==> config.mk <==
export PLATFORM = ihp-sg13g2
export DESIGN_NAME = ddr2_64bit_ex_pattern_ctrl
export DESIGN_NICKNAME = d
export VERILOG_FILES = /design/src/rtl/ddr2_64bit_ex_pattern_ctrl.sv
export SDC_FILE = /design/constraint.sdc
export NUM_CORES = 1
export LEC_CHECK = 0
export BUFFER_PORTS_ARGS = -buffer_cell sg13g2_buf_2
export CAP_MARGIN = 20
export CORE_ASPECT_RATIO = 2
export CORE_MARGIN = 35
export CORE_UTILIZATION = 52
export CTS_CLUSTER_SIZE = 8
export DETAILED_ROUTE_END_ITERATION = 8
export HOLD_SLACK_MARGIN = 0.06
export PLACE_DENSITY = 0.92
export SYNTH_ARGS = -nofsm -noshare
export SYNTH_HDL_FRONTEND = slang
export SYNTH_SLANG_ARGS = --single-unit
export TNS_END_PERCENT = 100
==> constraint.sdc <==
create_clock -name clk -period 2 [get_ports clk]
set_clock_uncertainty 0.2 [all_clocks]
set_input_delay 0.3 -clock clk [delete_from_list [all_inputs] [get_ports clk]]
set_output_delay 0.3 -clock clk [all_outputs]
set_load 0.01 [all_outputs]
==> src/rtl/ddr2_64bit_ex_pattern_ctrl.sv <==
// Write/read-back sequencer for the DDR2 64-bit example driver: replays the
// byte-lane LFSR stream for write data and for expected read data, then reports status.
module ddr2_64bit_ex_pattern_ctrl #(
    parameter int                NUM_BEATS = 16,
    parameter int                ADDR_W    = 24,
    parameter logic [ADDR_W-1:0] BASE_ADDR = '0,
    parameter int                TIMEOUT   = 255
) (
    input  logic              clk,
    input  logic              reset_n,
    input  logic              start,
    output logic              lfsr_enable,
    output logic              lfsr_pause,
    input  logic [63:0]       lfsr_data,
    output logic              local_write_req,
    output logic              local_read_req,
    output logic [ADDR_W-1:0] local_addr,
    input  logic              local_ready,
    input  logic              local_rdata_valid,
    input  logic [63:0]       local_rdata,
    output logic              busy,
    output logic              done,
    output logic              pass,
    output logic              timeout,
    output logic [7:0]        err_count
);

    localparam int CNT_W  = ADDR_W + 1;
    localparam int IDLE_W = (TIMEOUT > 1) ? $clog2(TIMEOUT) : 1;

    localparam logic [ADDR_W-1:0] LAST_BEAT = ADDR_W'(NUM_BEATS - 1);
    localparam logic [CNT_W-1:0]  RX_BEATS  = CNT_W'(NUM_BEATS);
    localparam logic [CNT_W-1:0]  RX_LAST   = CNT_W'(NUM_BEATS - 1);
    localparam logic [IDLE_W-1:0] IDLE_LAST = IDLE_W'(TIMEOUT - 1);

    localparam logic [2:0] S_IDLE    = 3'd0;
    localparam logic [2:0] S_WR_INIT = 3'd1;
    localparam logic [2:0] S_WRITE   = 3'd2;
    localparam logic [2:0] S_RD_INIT = 3'd3;
    localparam logic [2:0] S_READ    = 3'd4;
    localparam logic [2:0] S_WAIT_RD = 3'd5;
    localparam logic [2:0] S_DONE    = 3'd6;

    // Visible FSM state for bound checkers.
    logic [2:0]        state;
    logic [ADDR_W-1:0] wr_cnt;
    logic [ADDR_W-1:0] rd_cnt;
    logic [CNT_W-1:0]  rx_cnt;
    logic [IDLE_W-1:0] idle_cnt;

    logic wr_fire;
    logic rd_fire;
    logic rx_phase;
    logic rx_fire;
    logic mismatch;

    // Handshake: a request stays asserted with a stable address (and stable
    // lfsr_data for writes) until the cycle where req && local_ready, which is
    // the single transfer point; read data is taken whenever local_rdata_valid.
    assign wr_fire  = local_write_req && local_ready;
    assign rd_fire  = local_read_req && local_ready;
    assign rx_phase = (state == S_READ) || (state == S_WAIT_RD);
    assign rx_fire  = rx_phase && local_rdata_valid && (rx_cnt < RX_BEATS);
    assign mismatch = local_rdata != lfsr_data;

    assign local_write_req = state == S_WRITE;
    assign local_read_req  = state == S_READ;
    assign lfsr_enable     = (state == S_WRITE) || rx_phase;
    // The LFSRs step only when the current word has been consumed.
    assign lfsr_pause      = !(wr_fire || rx_fire);
    assign busy            = (state != S_IDLE) && (state != S_DONE);
    assign done            = state == S_DONE;
    assign pass            = done && (err_count == 8'd0) && !timeout;

    always_comb begin
        local_addr = BASE_ADDR;
        if (state == S_WRITE) begin
            local_addr = BASE_ADDR + wr_cnt;
        end else if (state == S_READ) begin
            local_addr = BASE_ADDR + rd_cnt;
        end
    end

    always_ff @(posedge clk or negedge reset_n) begin
        if (!reset_n) begin
            state     <= S_IDLE;
            wr_cnt    <= '0;
            rd_cnt    <= '0;
            rx_cnt    <= '0;
            idle_cnt  <= '0;
            err_count <= 8'd0;
            timeout   <= 1'b0;
        end else begin
            idle_cnt <= '0;
            case (state)
                S_IDLE, S_DONE: begin
                    if (start) begin
                        state     <= S_WR_INIT;
                        wr_cnt    <= '0;
                        rd_cnt    <= '0;
                        rx_cnt    <= '0;
                        err_count <= 8'd0;
                        timeout   <= 1'b0;
                    end
                end
                S_WR_INIT: begin
                    state <= S_WRITE;
                end
                S_WRITE: begin
                    if (wr_fire) begin
                        wr_cnt <= wr_cnt + ADDR_W'(1);
                        if (wr_cnt == LAST_BEAT) begin
                            state <= S_RD_INIT;
                        end
                    end
                end
                S_RD_INIT: begin
                    rd_cnt <= '0;
                    rx_cnt <= '0;
                    state  <= S_READ;
                end
                S_READ: begin
                    if (rd_fire) begin
                        rd_cnt <= rd_cnt + ADDR_W'(1);
                        if (rd_cnt == LAST_BEAT) begin
                            state <= S_WAIT_RD;
                        end
                    end
                end
                S_WAIT_RD: begin
                    // The final beat closes the run on the edge it arrives.
                    if ((rx_cnt == RX_BEATS) || (rx_fire && (rx_cnt == RX_LAST))) begin
                        state <= S_DONE;
                    end else if (!local_rdata_valid) begin
                        if (idle_cnt == IDLE_LAST) begin
                            timeout <= 1'b1;
                            state   <= S_DONE;
                        end else begin
                            idle_cnt <= idle_cnt + IDLE_W'(1);
                        end
                    end
                end
                default: begin
                    state <= S_IDLE;
                end
            endcase

            if (rx_fire) begin
                rx_cnt <= rx_cnt + CNT_W'(1);
                if (mismatch && (err_count != 8'hFF)) begin
                    err_count <= err_count + 8'd1;
                end
            end
        end
    end

endmodule

# == Yosys cells after proc, flatten, opt, wreduce, memory -nomap -nowiden ==
# Index checks and enable logic that the tools add are counted.
# op_classes
n_lt_le_gt_ge,1
add_sub_neg,5
eq_ne,25
n_mux,32
n_reduce_logical,28
# ops
operator,n
$mux W24,5
$pmux W24 S3,1
$mux W8,8
$ne A64 B64 Y1,1
$mux W25,2
$pmux W25 S2,1
$add A24 B1 Y24 const B,2
$eq A24 B4 Y1 const B,2
$pmux W24 S2,1
$add A25 B1 Y25 const B,1
$eq A25 B4 Y1 const B,1
$eq A25 B5 Y1 const B,1
$lt A25 B5 Y1 const B,1
$mux W3,8
$pmux W3 S6,1
$add A8 B1 Y8 const B,2
$ne A2 B1 Y1 const B,5
$eq A3 B3 Y1 const B,3
$logic_and A1 B1 Y1,9
$reduce_bool A3 Y1,3
$eq A8 B8 Y1 const B,1
$logic_not A8 Y1,1
$ne A8 B8 Y1 const B,1
$reduce_and A7 Y1,1
16 further kinds,29
# word_totals
input_bits,133
word_cells,98
regBits,93
output_inout_bits,40

# == Longest topological paths before layout ==
# Gate-level depths: netlist (run 1).
# depth
word_depth,8
depth_mapped,9
depth_no_buf,6

# == Worst setup path after synthesis (run 1) ==
# OpenSTA, ideal clock, no wires.
# synth_timing
path_type,reg-to-reg
start,register wr_cnt[0]
end,register wr_cnt[21]
arrival_time_ps,1363
synth_period_minus_slack_ps,1686
path_buffers,2
setup_ps,123
required_time_ps,1677
path_stages_with_launch,9
path_slack_ps,314
cell_sequence,dfrbpq_1 buf_8 and4_1 buf_8 nand4_1 nor4_2 nand4_1 mux2_1 o21ai_1
# synth_between
elab_chain_len,3
# synth_rtl
element,line,rtl
start: declaration,46,logic [ADDR_W-1:0] wr_cnt;
start signal: assignment,111,wr_cnt <= wr_cnt + ADDR_W'(1);
$add A24 B1 Y24,111,
$mux W24,110,if (wr_fire) begin
$pmux W24 S2,95,case (state)
# Every way passes these cells. The select of a mux whose other input is x is not followed.
# A chain may end at the register's enable or synchronous reset.

# == Final worst setup path (run 1) ==
# layout_timing
start,register state[0]
end,output port local_addr[11]
# layout_between
elab_chain_len,3
word_cells_on_any_way,4
classes_between,eq/ne (2); mux (2)
# layout_rtl
element,line,rtl
start: declaration,45,logic [2:0] state;
start signal: assignment,86,state <= S_IDLE;
start signal: assignment,98,state <= S_WR_INIT;
start signal: assignment,107,state <= S_WRITE;
$eq A3 B3 Y1,79,end else if (state == S_READ) begin
$mux W24,79,
$mux W24 (*),77,if (state == S_WRITE) begin
end: declaration,17,"output logic [ADDR_W-1:0] local_addr,"
# Mark *: on every way between the ends. The rest lies on a longest branch, timed or not.

==> results of run 1 <==
## per-layer routing
metal   vias to the layer above  GRT usage (%)
Metal5                        -              0
Metal3                      349           14.0
Metal2                     2386           20.8
Metal4                       10          0.268
Metal1                     2538              -
## synth_stat cells
cell	n	area (sq um)
nor4_2	2	43.5
nand2_2	1	10.9
nor4_1	38	414
xor2_1	86	1250
or3_1	3	38.1
nor3_1	14	127
buf_2	1	9.07
and2_1	5	45.4
nor2_1	60	435
a22oi_1	27	293
and3_1	7	88.9
nand2_1	33	240
nand2b_1	8	72.6
a21oi_1	14	127
nand3_1	31	281
buf_8	3	70.8
or2_1	3	27.2
nor2b_1	8	72.6
and4_1	6	87.1
buf_1	42	305
nor2_2	1	10.9
mux2_1	4	72.6
dfrbpq_1	73	3580
xnor2_1	19	276
nand4_1	22	240
or4_1	3	43.5
nand3b_1	1	12.7
o21ai_1	37	336
a21o_1	9	114
inv_1	40	218
## worst reg2reg max path, stage by stage (launching register included)
cell	delay, ns
dfrbpq_1	0.26
and4_1	0.21
nand4_1	0.30
nor4_2	0.36
nand4_1	0.22
mux2_1	0.18
o21ai_1	0.05
## flip-flops by register name, indices dropped and copies added, names as in the netlist
name       count
rd_cnt        24
wr_cnt        24
state          3
err_count      8
idle_cnt       8
timeout        1
rx_cnt         5
## how the worst max path moves through the flow
stage                          startpoint        endpoint  slack (ns)  depth (start not counted)
final                            state[0]  local_addr[11]        0.08                          8
after global routing             state[0]   local_addr[7]       -0.03                          8
after CTS                        state[0]  local_addr[13]        0.05                          8
after floorplan                 wr_cnt[0]      wr_cnt[21]        0.31                          8
after global placement    local_rdata[45]    err_count[5]        0.12                          9
after detailed placement  local_rdata[62]    err_count[5]        0.09                          9
## through the flow
stage	cells	setup slack (ns)	TNS, ns	util (%)	hold slack [ns]
floorplan	601	0.314	0	-	0.0817
detailed placement	780	0.0915	0	62.5	0.106
CTS	807	0.0527	0	67.5	0.0904
finish	809	0.0793	0	67.6	0.0963
global placement	780	0.117	0	62.5	0.105
global route	809	-0.0254	-0.271	67.6	0.110
## final cells by class
class	count	area (sq um)
Clock buffer	17	749
Clock inverter	7	38.1
Fill cell	757	5450
Inverter	40	218
Multi-Input combinational cell	442	4760
Sequential cell	73	3580
Timing Repair Buffer	230	2020
## placed cells by master (no fill, tap or decap), drive strengths merged, types with 4 or more instances in the layout
cell type,instances
buf,244
xor2,86
dfrbpq,73
nor2,61
inv,47
nor4,40
o21ai,37
nand2,34
nand3,31
a22oi,27
nand4,22
xnor2,19
nor3,14
a21oi,14
a21o,9
nand2b,8
nor2b,8
and3,7
and4,6
and2,5
mux2,4
## cell families after synthesis
group | count (synthesis) | synth area share [%]
XOR/XNOR | 105 | 17.1
multiplexers | 4 | 0.812
buffers and inverters | 86 | 6.74
flip-flops | 73 | 40.0
AND/OR/NAND/NOR | 246 | 25.6
AO/OA/AOI/OAI | 87 | 9.74
## where the power goes
| part | total [W] | internal (W) | switching (W) |
|---|---|---|---|
| clock network | 0.00171 | 0.00121 | 0.000504 |
| registers | 0.00225 | 0.00214 | 0.000106 |
| logic | 0.00116 | 0.000453 | 0.000703 |
| total | 0.00511 | 0.00380 | 0.00131 |
## repair_timing
item,4_1_cts,5_1_grt
hold buffers,3,0
setup endpoints to repair,17,22
setup buffers,0,2
gates resized for setup,1,1
hold endpoints to repair,3,0
==> qor.csv, run 1 <==
metric,value,unit
outcome,"complete, but fails checks",
failing checks,max-fanout violations,
Initial Utilization,53.2,%
Relative slew margins,84.9,%
Vias/cell,6.53,
Core Box Area,0.0168,sq mm
residual DRC count,0,
max cap viols,0,
fin crit period,1.92,ns
WP data required,1.50,ns
Final setup viols,0,
Least-Margin Pin Slew,0.379,ns
GRT Util Overall,8.60,%
register-to-register setup slack,0.09,ns
Metal3 routed WL,12600,microns
Port Buffers,172,
Critical Path Start Type,register,
largest net degree at the start of global routing,17,
power per cell area,450,mW/mm^2
yosys warns,1,
Post-Synthesis Cells,601,
"Seq/Total Area, Yosys",40.0,%
Netlist cell types,30,
"Avg Cell Area, Syn",14.9,sq um
number of buffers created by CTS,17,
Iter 0 DRT Violations,518,
Slowest Stage Delay on Critical Path,0.22,ns
CTS Sinks,73,
DP HPWL,21700,microns
DIE HEIGHT,255,microns
Die ar.,0.0416,sq mm
static leakage power,429,nW
Buf/Inv on CP,5,
GRT overflow,0,
#FFs+latches synth,73,
share of layout cells above drive strength 1,24.7,%
top layer in use,Metal5,
CP Capture Type,primary output,
area delta synth->final,27.1,%
clock-pin slew on the worst setup and hold paths,0.03,ns
Placed Area,0.0105,sq mm
Hold Startpoint,start,
Metal4 Wirelength,2150,microns
CTS tree,done,
first-pass GRT wire length,38400,microns
Metal2 WL,11700,microns
"critical path fanouts, max",6,
"CP delay by family, top",buffers and inverters,
"Design Area, Final",0.0114,sq mm
row count,48,
reg2reg end,wr_cnt[21],
syn nets,734,
clock latency on the worst-skew pair,0.30,ns
RR Startpoint,wr_cnt[0],
# IOs,173,
Post-DRT Antenna Nets,0,
Antenna Cells,0,
ordered list of cells on the worst path,buf_2 -> nor2b_1 -> nor2b_1 -> buf_1 -> buf_1 -> a22oi_1 -> inv_1 -> buf_2,
die width,163,microns
period utilization,96.0,%
WL/cell,32.8,microns
root buffer cell,buf_8,
Fin. Hold Viols,0,
WHS Path Cells,4,
NumNets Final,937,
PnR Total Power,0.00511,W
Hold Path End,state[2],
Max VDD drop,3.08,mV
R2R depth,6,
Max Slew Vio Count,0,
critical path arrival,1.42,ns
mapped cell area,0.00894,sq mm
drt total wl,26500,microns
H-tree Lvls,4,
max-fanout violation count,1,
Hold Crit Class,in -> reg,
deepest clock path buffer count,2,
Critical Path Slowest Stage Cell,dfrbpq_1,
TAP cells,0,
Routability Congestion,0.629,
Pre-antenna DRT Iters,4,
RSZ-0062 raised after global routing,true,
CP Class,reg -> out,
initial antenna violation count,0,
fmax,521,MHz
vias in the first global route,4862,
total number of vias,5283,
No activity file was read; power rests on OpenSTA's default activity.
==> run 2, diff against run 1 <==
==> constraint.sdc (replaced) <==
create_clock -name clk -period 2 [get_ports clk]
set_clock_uncertainty 0.2 [all_clocks]
set_input_delay 0.1 -clock clk [delete_from_list [all_inputs] [get_ports clk]]
set_output_delay 0.1 -clock clk [all_outputs]
set_load 0.01 [all_outputs]
==> run 2 against run 1 <==
  * The run still ends with max-fanout violations unresolved
  * Final area is 0.18% lower
  * Final cell count is 0.37% lower
  * Via count is 0.89% lower
  * Maximum frequency hardly changed
  * Sequential power hardly changed
  * Worst setup slack hardly changed
  * Non-clock buffer count is 3 lower
  * Critical endpoint is now wr_cnt[21]
  * Highest routed layer unchanged
==> qor.csv, run 2 (synthesized netlist as in run 1, its figures left out) <==
metric,value,unit
power per cell area,448,mW/mm^2
Least-Margin Pin Slew,0.362,ns
Iter 0 DRT Violations,457,
row count,48,
NumNets Final,934,
Initial Utilization,53.2,%
"leading cell type in the layout, fill and taps excluded",buf_2,
Vias/cell,6.50,
Fin. Hold Viols,0,
Buf/Inv on CP,0,
GRT Util Overall,8.50,%
CTS tree,done,
RSZ-0062 raised after global routing,false,
Critical Path Most Common Cell,nand4_1,
DIE HEIGHT,255,microns
Metal3 routed WL,12700,microns
Core Box Area,0.0168,sq mm
most frequent cells in the layout,"buf_2, xor2_1, dfrbpq_1",
"CP delay by family, top",simple AND/OR/NAND/NOR gates,
largest net degree at the start of global routing,17,
"critical path fanouts, max",7,
die width,163,microns
Sw Pwr,0.00130,W
deepest clock path buffer count,2,
share of layout cells above drive strength 1,24.3,%
Port Buffers,172,
CP Class,reg -> reg,
Final setup viols,0,
Post-DRT Antenna Nets,0,
Die ar.,0.0416,sq mm
Max Slew Vio Count,0,
Hold Crit Class,reg -> reg,
Slowest Stage Delay on Critical Path,0.36,ns
Pre-antenna DRT Iters,4,
max-fanout violation count,1,
first-pass GRT wire length,38100,microns
Switching Share,25.6,%
number of buffers created by CTS,17,
# IOs,173,
post-route setup TNS,0,ns
clock latency on the worst-skew pair,0.30,ns
GRT overflow,0,
CP Capture Type,register,
Placed Area,0.0105,sq mm
Max VDD drop,7.10,mV
combinational share of power,22.0,%
WL/cell,32.7,microns
root buffer cell,buf_8,
DP HPWL,21200,microns
WP data required,1.97,ns
outcome,"complete, but fails checks",
TAP cells,0,
initial antenna violation count,0,
number of fill cells in the layout,772,
static leakage power,428,nW
Antenna Cells,0,
period utilization,96.0,%
total number of vias,5236,
fmax,521,MHz
Metal2 WL,11300,microns
ordered list of cells on the worst path,and4_1 -> nand4_1 -> nor4_2 -> nand4_1 -> mux2_1 -> o21ai_1,
"Design Area, Final",0.0113,sq mm
vias in the first global route,4885,
Sequential Power Share,44.4,%
drt total wl,26300,microns
H-tree Lvls,4,
max cap viols,0,
Critical Path Start Type,register,
cell-internal power,0.00378,W
area delta synth->final,26.9,%
Critical Path Slowest Stage Cell,nor4_2,
fin crit period,1.92,ns
Metal4 Wirelength,2350,microns
residual DRC count,0,
critical path arrival,1.89,ns
failing checks,max-fanout violations,
Clk pwr share,33.6,%
Routability Congestion,0.633,
Relative slew margins,85.6,%
CTS Sinks,73,
Regs by FF count,"rd_cnt: 24 flops, wr_cnt: 24 flops",
clock-pin slew on the worst setup and hold paths,0.03,ns
## run 2: changes by cell type in the layout (fill, tap and decap cells not counted)
cell,before,now
buf_2,178,174
dlygate4sd3_1,3,4
## run 2: metrics by stage
step                      worst slack, ns  hold slack (ns)  total power, W  instances  util, %
after floorplan                     0.314         -0.00299         0.00293        601        -
after global placement              0.221           0.0996         0.00331        778     62.4
after detailed placement            0.165            0.104         0.00334        778     62.4
after CTS                          0.0938            0.115         0.00507        806     67.5
after global routing              0.00126            0.135         0.00525        806     67.5
final                              0.0795            0.118         0.00508        806     67.5
## run 2: what timing repair did
item | 4_1_cts | 5_1_grt
endpoints found under the setup margin | 0 | 10
hold buffers | 4 | 0
resized for setup | 0 | 1
hold endpoints to repair | 41 | 0
setup buffers | 0 | 0
## run 2: per-layer routing
metal / up-vias / GRT usage, % / part of all wire (%)
Metal1: 2530 / - / -
Metal5: - / 0 / 0.095
Metal2: 2360 / 19.8 / 43
Metal4: 9 / 0.707 / 8.9
Metal3: 337 / 14.1 / 48
## run 2: path summary, 6_finish.rpt
kind                            from    endpoint  slack, ns  cells past startpoint
setup / recovery           wr_cnt[0]  wr_cnt[21]       0.08                      6
hold / removal             rx_cnt[4]   rx_cnt[4]       0.12                      2
setup reg to reg           wr_cnt[0]  wr_cnt[21]       0.08                      6
hold reg to reg            rx_cnt[4]   rx_cnt[4]       0.12                      2
max in group asynchronous    reset_n  wr_cnt[20]       0.85                      4
min in group asynchronous    reset_n   rd_cnt[2]       0.18                      2
## run 2: layout make-up
class                      instances  area (sq um)  share of cell area (%)
clock buffer                      17           749                    6.61
clock inverter                     7          38.1                   0.336
inverter                          40           218                    1.92
multi-input combinational        442          4760                    42.0
sequential                        73          3580                    31.5
timing repair buffer             227          2000                    17.6
## run 2: tightest hold or removal path, delay by kind of cell (launching register included)
| kind | cells | cell delay (ns) |
|---|---|---|
| compound gates | 1 | 0.06 |
| flops | 1 | 0.19 |
| buf+inv | 1 | 0.04 |
## run 2: power by group through the flow
stage | clock network (W) | logic, W | registers (W)
3_3_place_gp | 0 | 0.00105 | 0.00226
3_5_place_dp | 0 | 0.00108 | 0.00226
2_1_floorplan | 0 | 0.000720 | 0.00221
4_1_cts | 0.00172 | 0.00110 | 0.00225
5_1_grt | 0.00177 | 0.00122 | 0.00226
6_report | 0.00171 | 0.00112 | 0.00225
==> run 3, diff against run 2 <==
--- a/config.mk
+++ b/config.mk
@@ -5,9 +5,10 @@
 export SDC_FILE = /design/constraint.sdc
 export NUM_CORES = 1
 export LEC_CHECK = 0
+export ABC_AREA = 1
 export BUFFER_PORTS_ARGS = -buffer_cell sg13g2_buf_2
 export CAP_MARGIN = 20
-export CORE_ASPECT_RATIO = 2
+export CORE_ASPECT_RATIO = 1.25
 export CORE_MARGIN = 35
 export CORE_UTILIZATION = 52
 export CTS_CLUSTER_SIZE = 8
==> run 3 against run 2 <==
  * The flow still finishes with violations (max-fanout violations)
  * Non-clock buffer count shrank 11
  * Synthesized cell count grew 10%
  * First-iteration DRC count shrank 2.8%
  * Sequential cell count is the same
  * Largest cell class unchanged
  * Highest routed layer is now Metal4
==> qor.csv, run 3 <==
metric,value,unit
complex-gate fraction of the synthesized area,10.2,%
"area leader, netlist",dfrbpq_1,
Die ar.,0.0398,sq mm
static leakage power,378,nW
simple logic cell fraction of the synthesized area,31.9,%
most frequent cells in the layout,"buf_2, inv_1, nor2_1",
NumNets Final,1021,
vias in the first global route,4871,
H-tree Lvls,4,
Metal3 routed WL,10500,microns
outcome,"complete, but fails checks",
root buffer cell,buf_8,
Initial Utilization,53.8,%
Fin. Hold Viols,0,
failing checks,max-fanout violations,
period utilization,94.7,%
Post-DRT Antenna Nets,0,
Final setup viols,0,
Slowest Stage Delay on Critical Path,0.26,ns
"Avg Cell Area, Syn",13.1,sq um
Vias/cell,5.98,
Hold Startpoint,err_count[4],
residual DRC count,0,
# IOs,173,
xor and xnor area share after synthesis,7.70,%
die width,185,microns
RR Startpoint,state[0],
Max VDD drop,6.26,mV
mux contribution to synthesized area,0,%
"top cells by area, synth","dfrbpq_1, inv_1, nor2_1",
final cell utilization of the core,70.1,%
TAP cells,0,
R2R depth,14,
area delta synth->final,30.4,%
Least-Margin Pin Slew,0.335,ns
Critical Path Slowest Stage Cell,dfrbpq_1,
Post-Synthesis Cells,663,
fin crit period,1.89,ns
DP HPWL,20600,microns
clock-pin slew on the worst setup and hold paths,0.03,ns
Pre-antenna DRT Iters,5,
"top cells by count, synth","inv_1, nor2_1, nand2_1, dfrbpq_1, nor3_1",
WP data required,1.98,ns
Routability Congestion,0.634,
clock latency on the worst-skew pair,0.30,ns
share of layout cells above drive strength 1,24.7,%
critical path arrival,1.87,ns
Antenna Cells,0,
Metal4 Wirelength,1460,microns
Max Slew Vio Count,0,
max cap viols,0,
most common cell in the synthesized netlist,inv_1,
CTS Sinks,73,
Port Buffers,172,
ordered list of cells on the worst path,inv_1 -> nand2_1 -> nor2_1 -> nand2b_2 -> o21ai_1 -> nor2_2 -> nand2_2 -> buf_1 -> buf_1 -> nor4_2 -> nand2_2 -> nor3_1 -> o21ai_1 -> nor2b_1,
WL/cell,27.8,microns
syn nets,796,
Hold Crit Class,reg -> reg,
"leading cell type in the layout, fill and taps excluded",buf_2,
Metal2 WL,12800,microns
DIE HEIGHT,214,microns
"Seq/Total Area, Yosys",41.3,%
share of the synthesized area in the top cell type,41.3,%
Critical Path Start Type,register,
power per cell area,445,mW/mm^2
GRT Util Overall,8.02,%
deepest clock path buffer count,2,
first-pass GRT wire length,35100,microns
Iter 0 DRT Violations,444,
fmax,528,MHz
max-fanout violation count,1,
Core Box Area,0.0161,sq mm
CTS tree,done,
WHS Path Cells,2,
Netlist cell types,31,
CP Class,reg -> reg,
row count,37,
#FFs+latches synth,73,
mapped cell area,0.00867,sq mm
GRT overflow,0,
largest net degree at the start of global routing,17,
initial antenna violation count,0,
"critical path fanouts, max",8,
Post-synth top flop,dfrbpq_1,
drt total wl,24800,microns
Regs by FF count,"rd_cnt: 24 flops, wr_cnt: 24 flops",
Fin Hold WS,0.0957,ns
yosys warns,1,
number of buffers created by CTS,17,
CP Launch Point,state[0],
CP Capture Type,register,
Relative slew margins,86.6,%
largest family of logic cells by synthesized area,simple AND/OR/NAND/NOR gates,
total number of vias,5341,
## run 3: final timing paths
path | to | slack, ns
max in group asynchronous | rx_cnt[2] | 0.81
worst max register to register | wr_cnt[12] | 0.11
worst min register to register | err_count[4] | 0.1
worst max-delay path | wr_cnt[12] | 0.11
min in group asynchronous | wr_cnt[21] | 0.34
worst min-delay path | err_count[4] | 0.1
## run 3: cell type report
class                      instances  area, sq um
fill                             761         4810
multi-input combinational        458         4330
sequential                        73         3580
timing repair buffer             216         1920
clock buffer                      17          749
inverter                         122          682
clock inverter                     7         38.1
## run 3: layer usage
metal	part of all wire (%)	track usage, %	vias up
Metal2	52	20.9	2406
Metal4	5.9	0.266	0
Metal1	-	-	2690
Metal3	43	11.9	245
Metal5	0	0	-
## run 3: power by group
group          internal (W)  switching [W]
registers           0.00214      0.0000695
clock network       0.00121       0.000490
logic              0.000386       0.000736
## run 3: logic make-up after synthesis
family / count (synthesis)
xor gates and xnor gates: 46
buffers and inverters: 132
and+or+nand+nor: 320
DFF: 73
AOI/OAI and AO/OA: 92
## run 3: what timing repair did
action | CTS | global route
hold endpoints to repair | 44 | 0
gates resized for setup | 0 | 8
setup buffers | 0 | 12
endpoints found under the setup margin | 0 | 19
hold buffers | 4 | 0
## run 3: through the flow
| step | power, W | TNS (ns) | setup slack [ns] | instances | cell area (sq um) |
|---|---|---|---|---|---|
| 3_5_place_dp | 0.00326 | 0 | 0.144 | 853 | 10300 |
| 6_report | 0.00503 | 0 | 0.106 | 893 | 11300 |
| 4_1_cts | 0.00497 | 0 | 0.00490 | 881 | 11200 |
| 5_1_grt | 0.00521 | -0.0666 | -0.0368 | 893 | 11300 |
| 3_3_place_gp | 0.00323 | 0 | 0.222 | 853 | 10300 |
| 2_1_floorplan | 0.00286 | 0 | 0.404 | 663 | 8670 |
## run 3: worst max-delay path: cells and delay by family (launching register included)
family,cells,cell delay (ns)
and+or+nand+nor,9,0.85
buffers and inverters,3,0.29
DFF,1,0.26
AOI/OAI and AO/OA,2,0.18
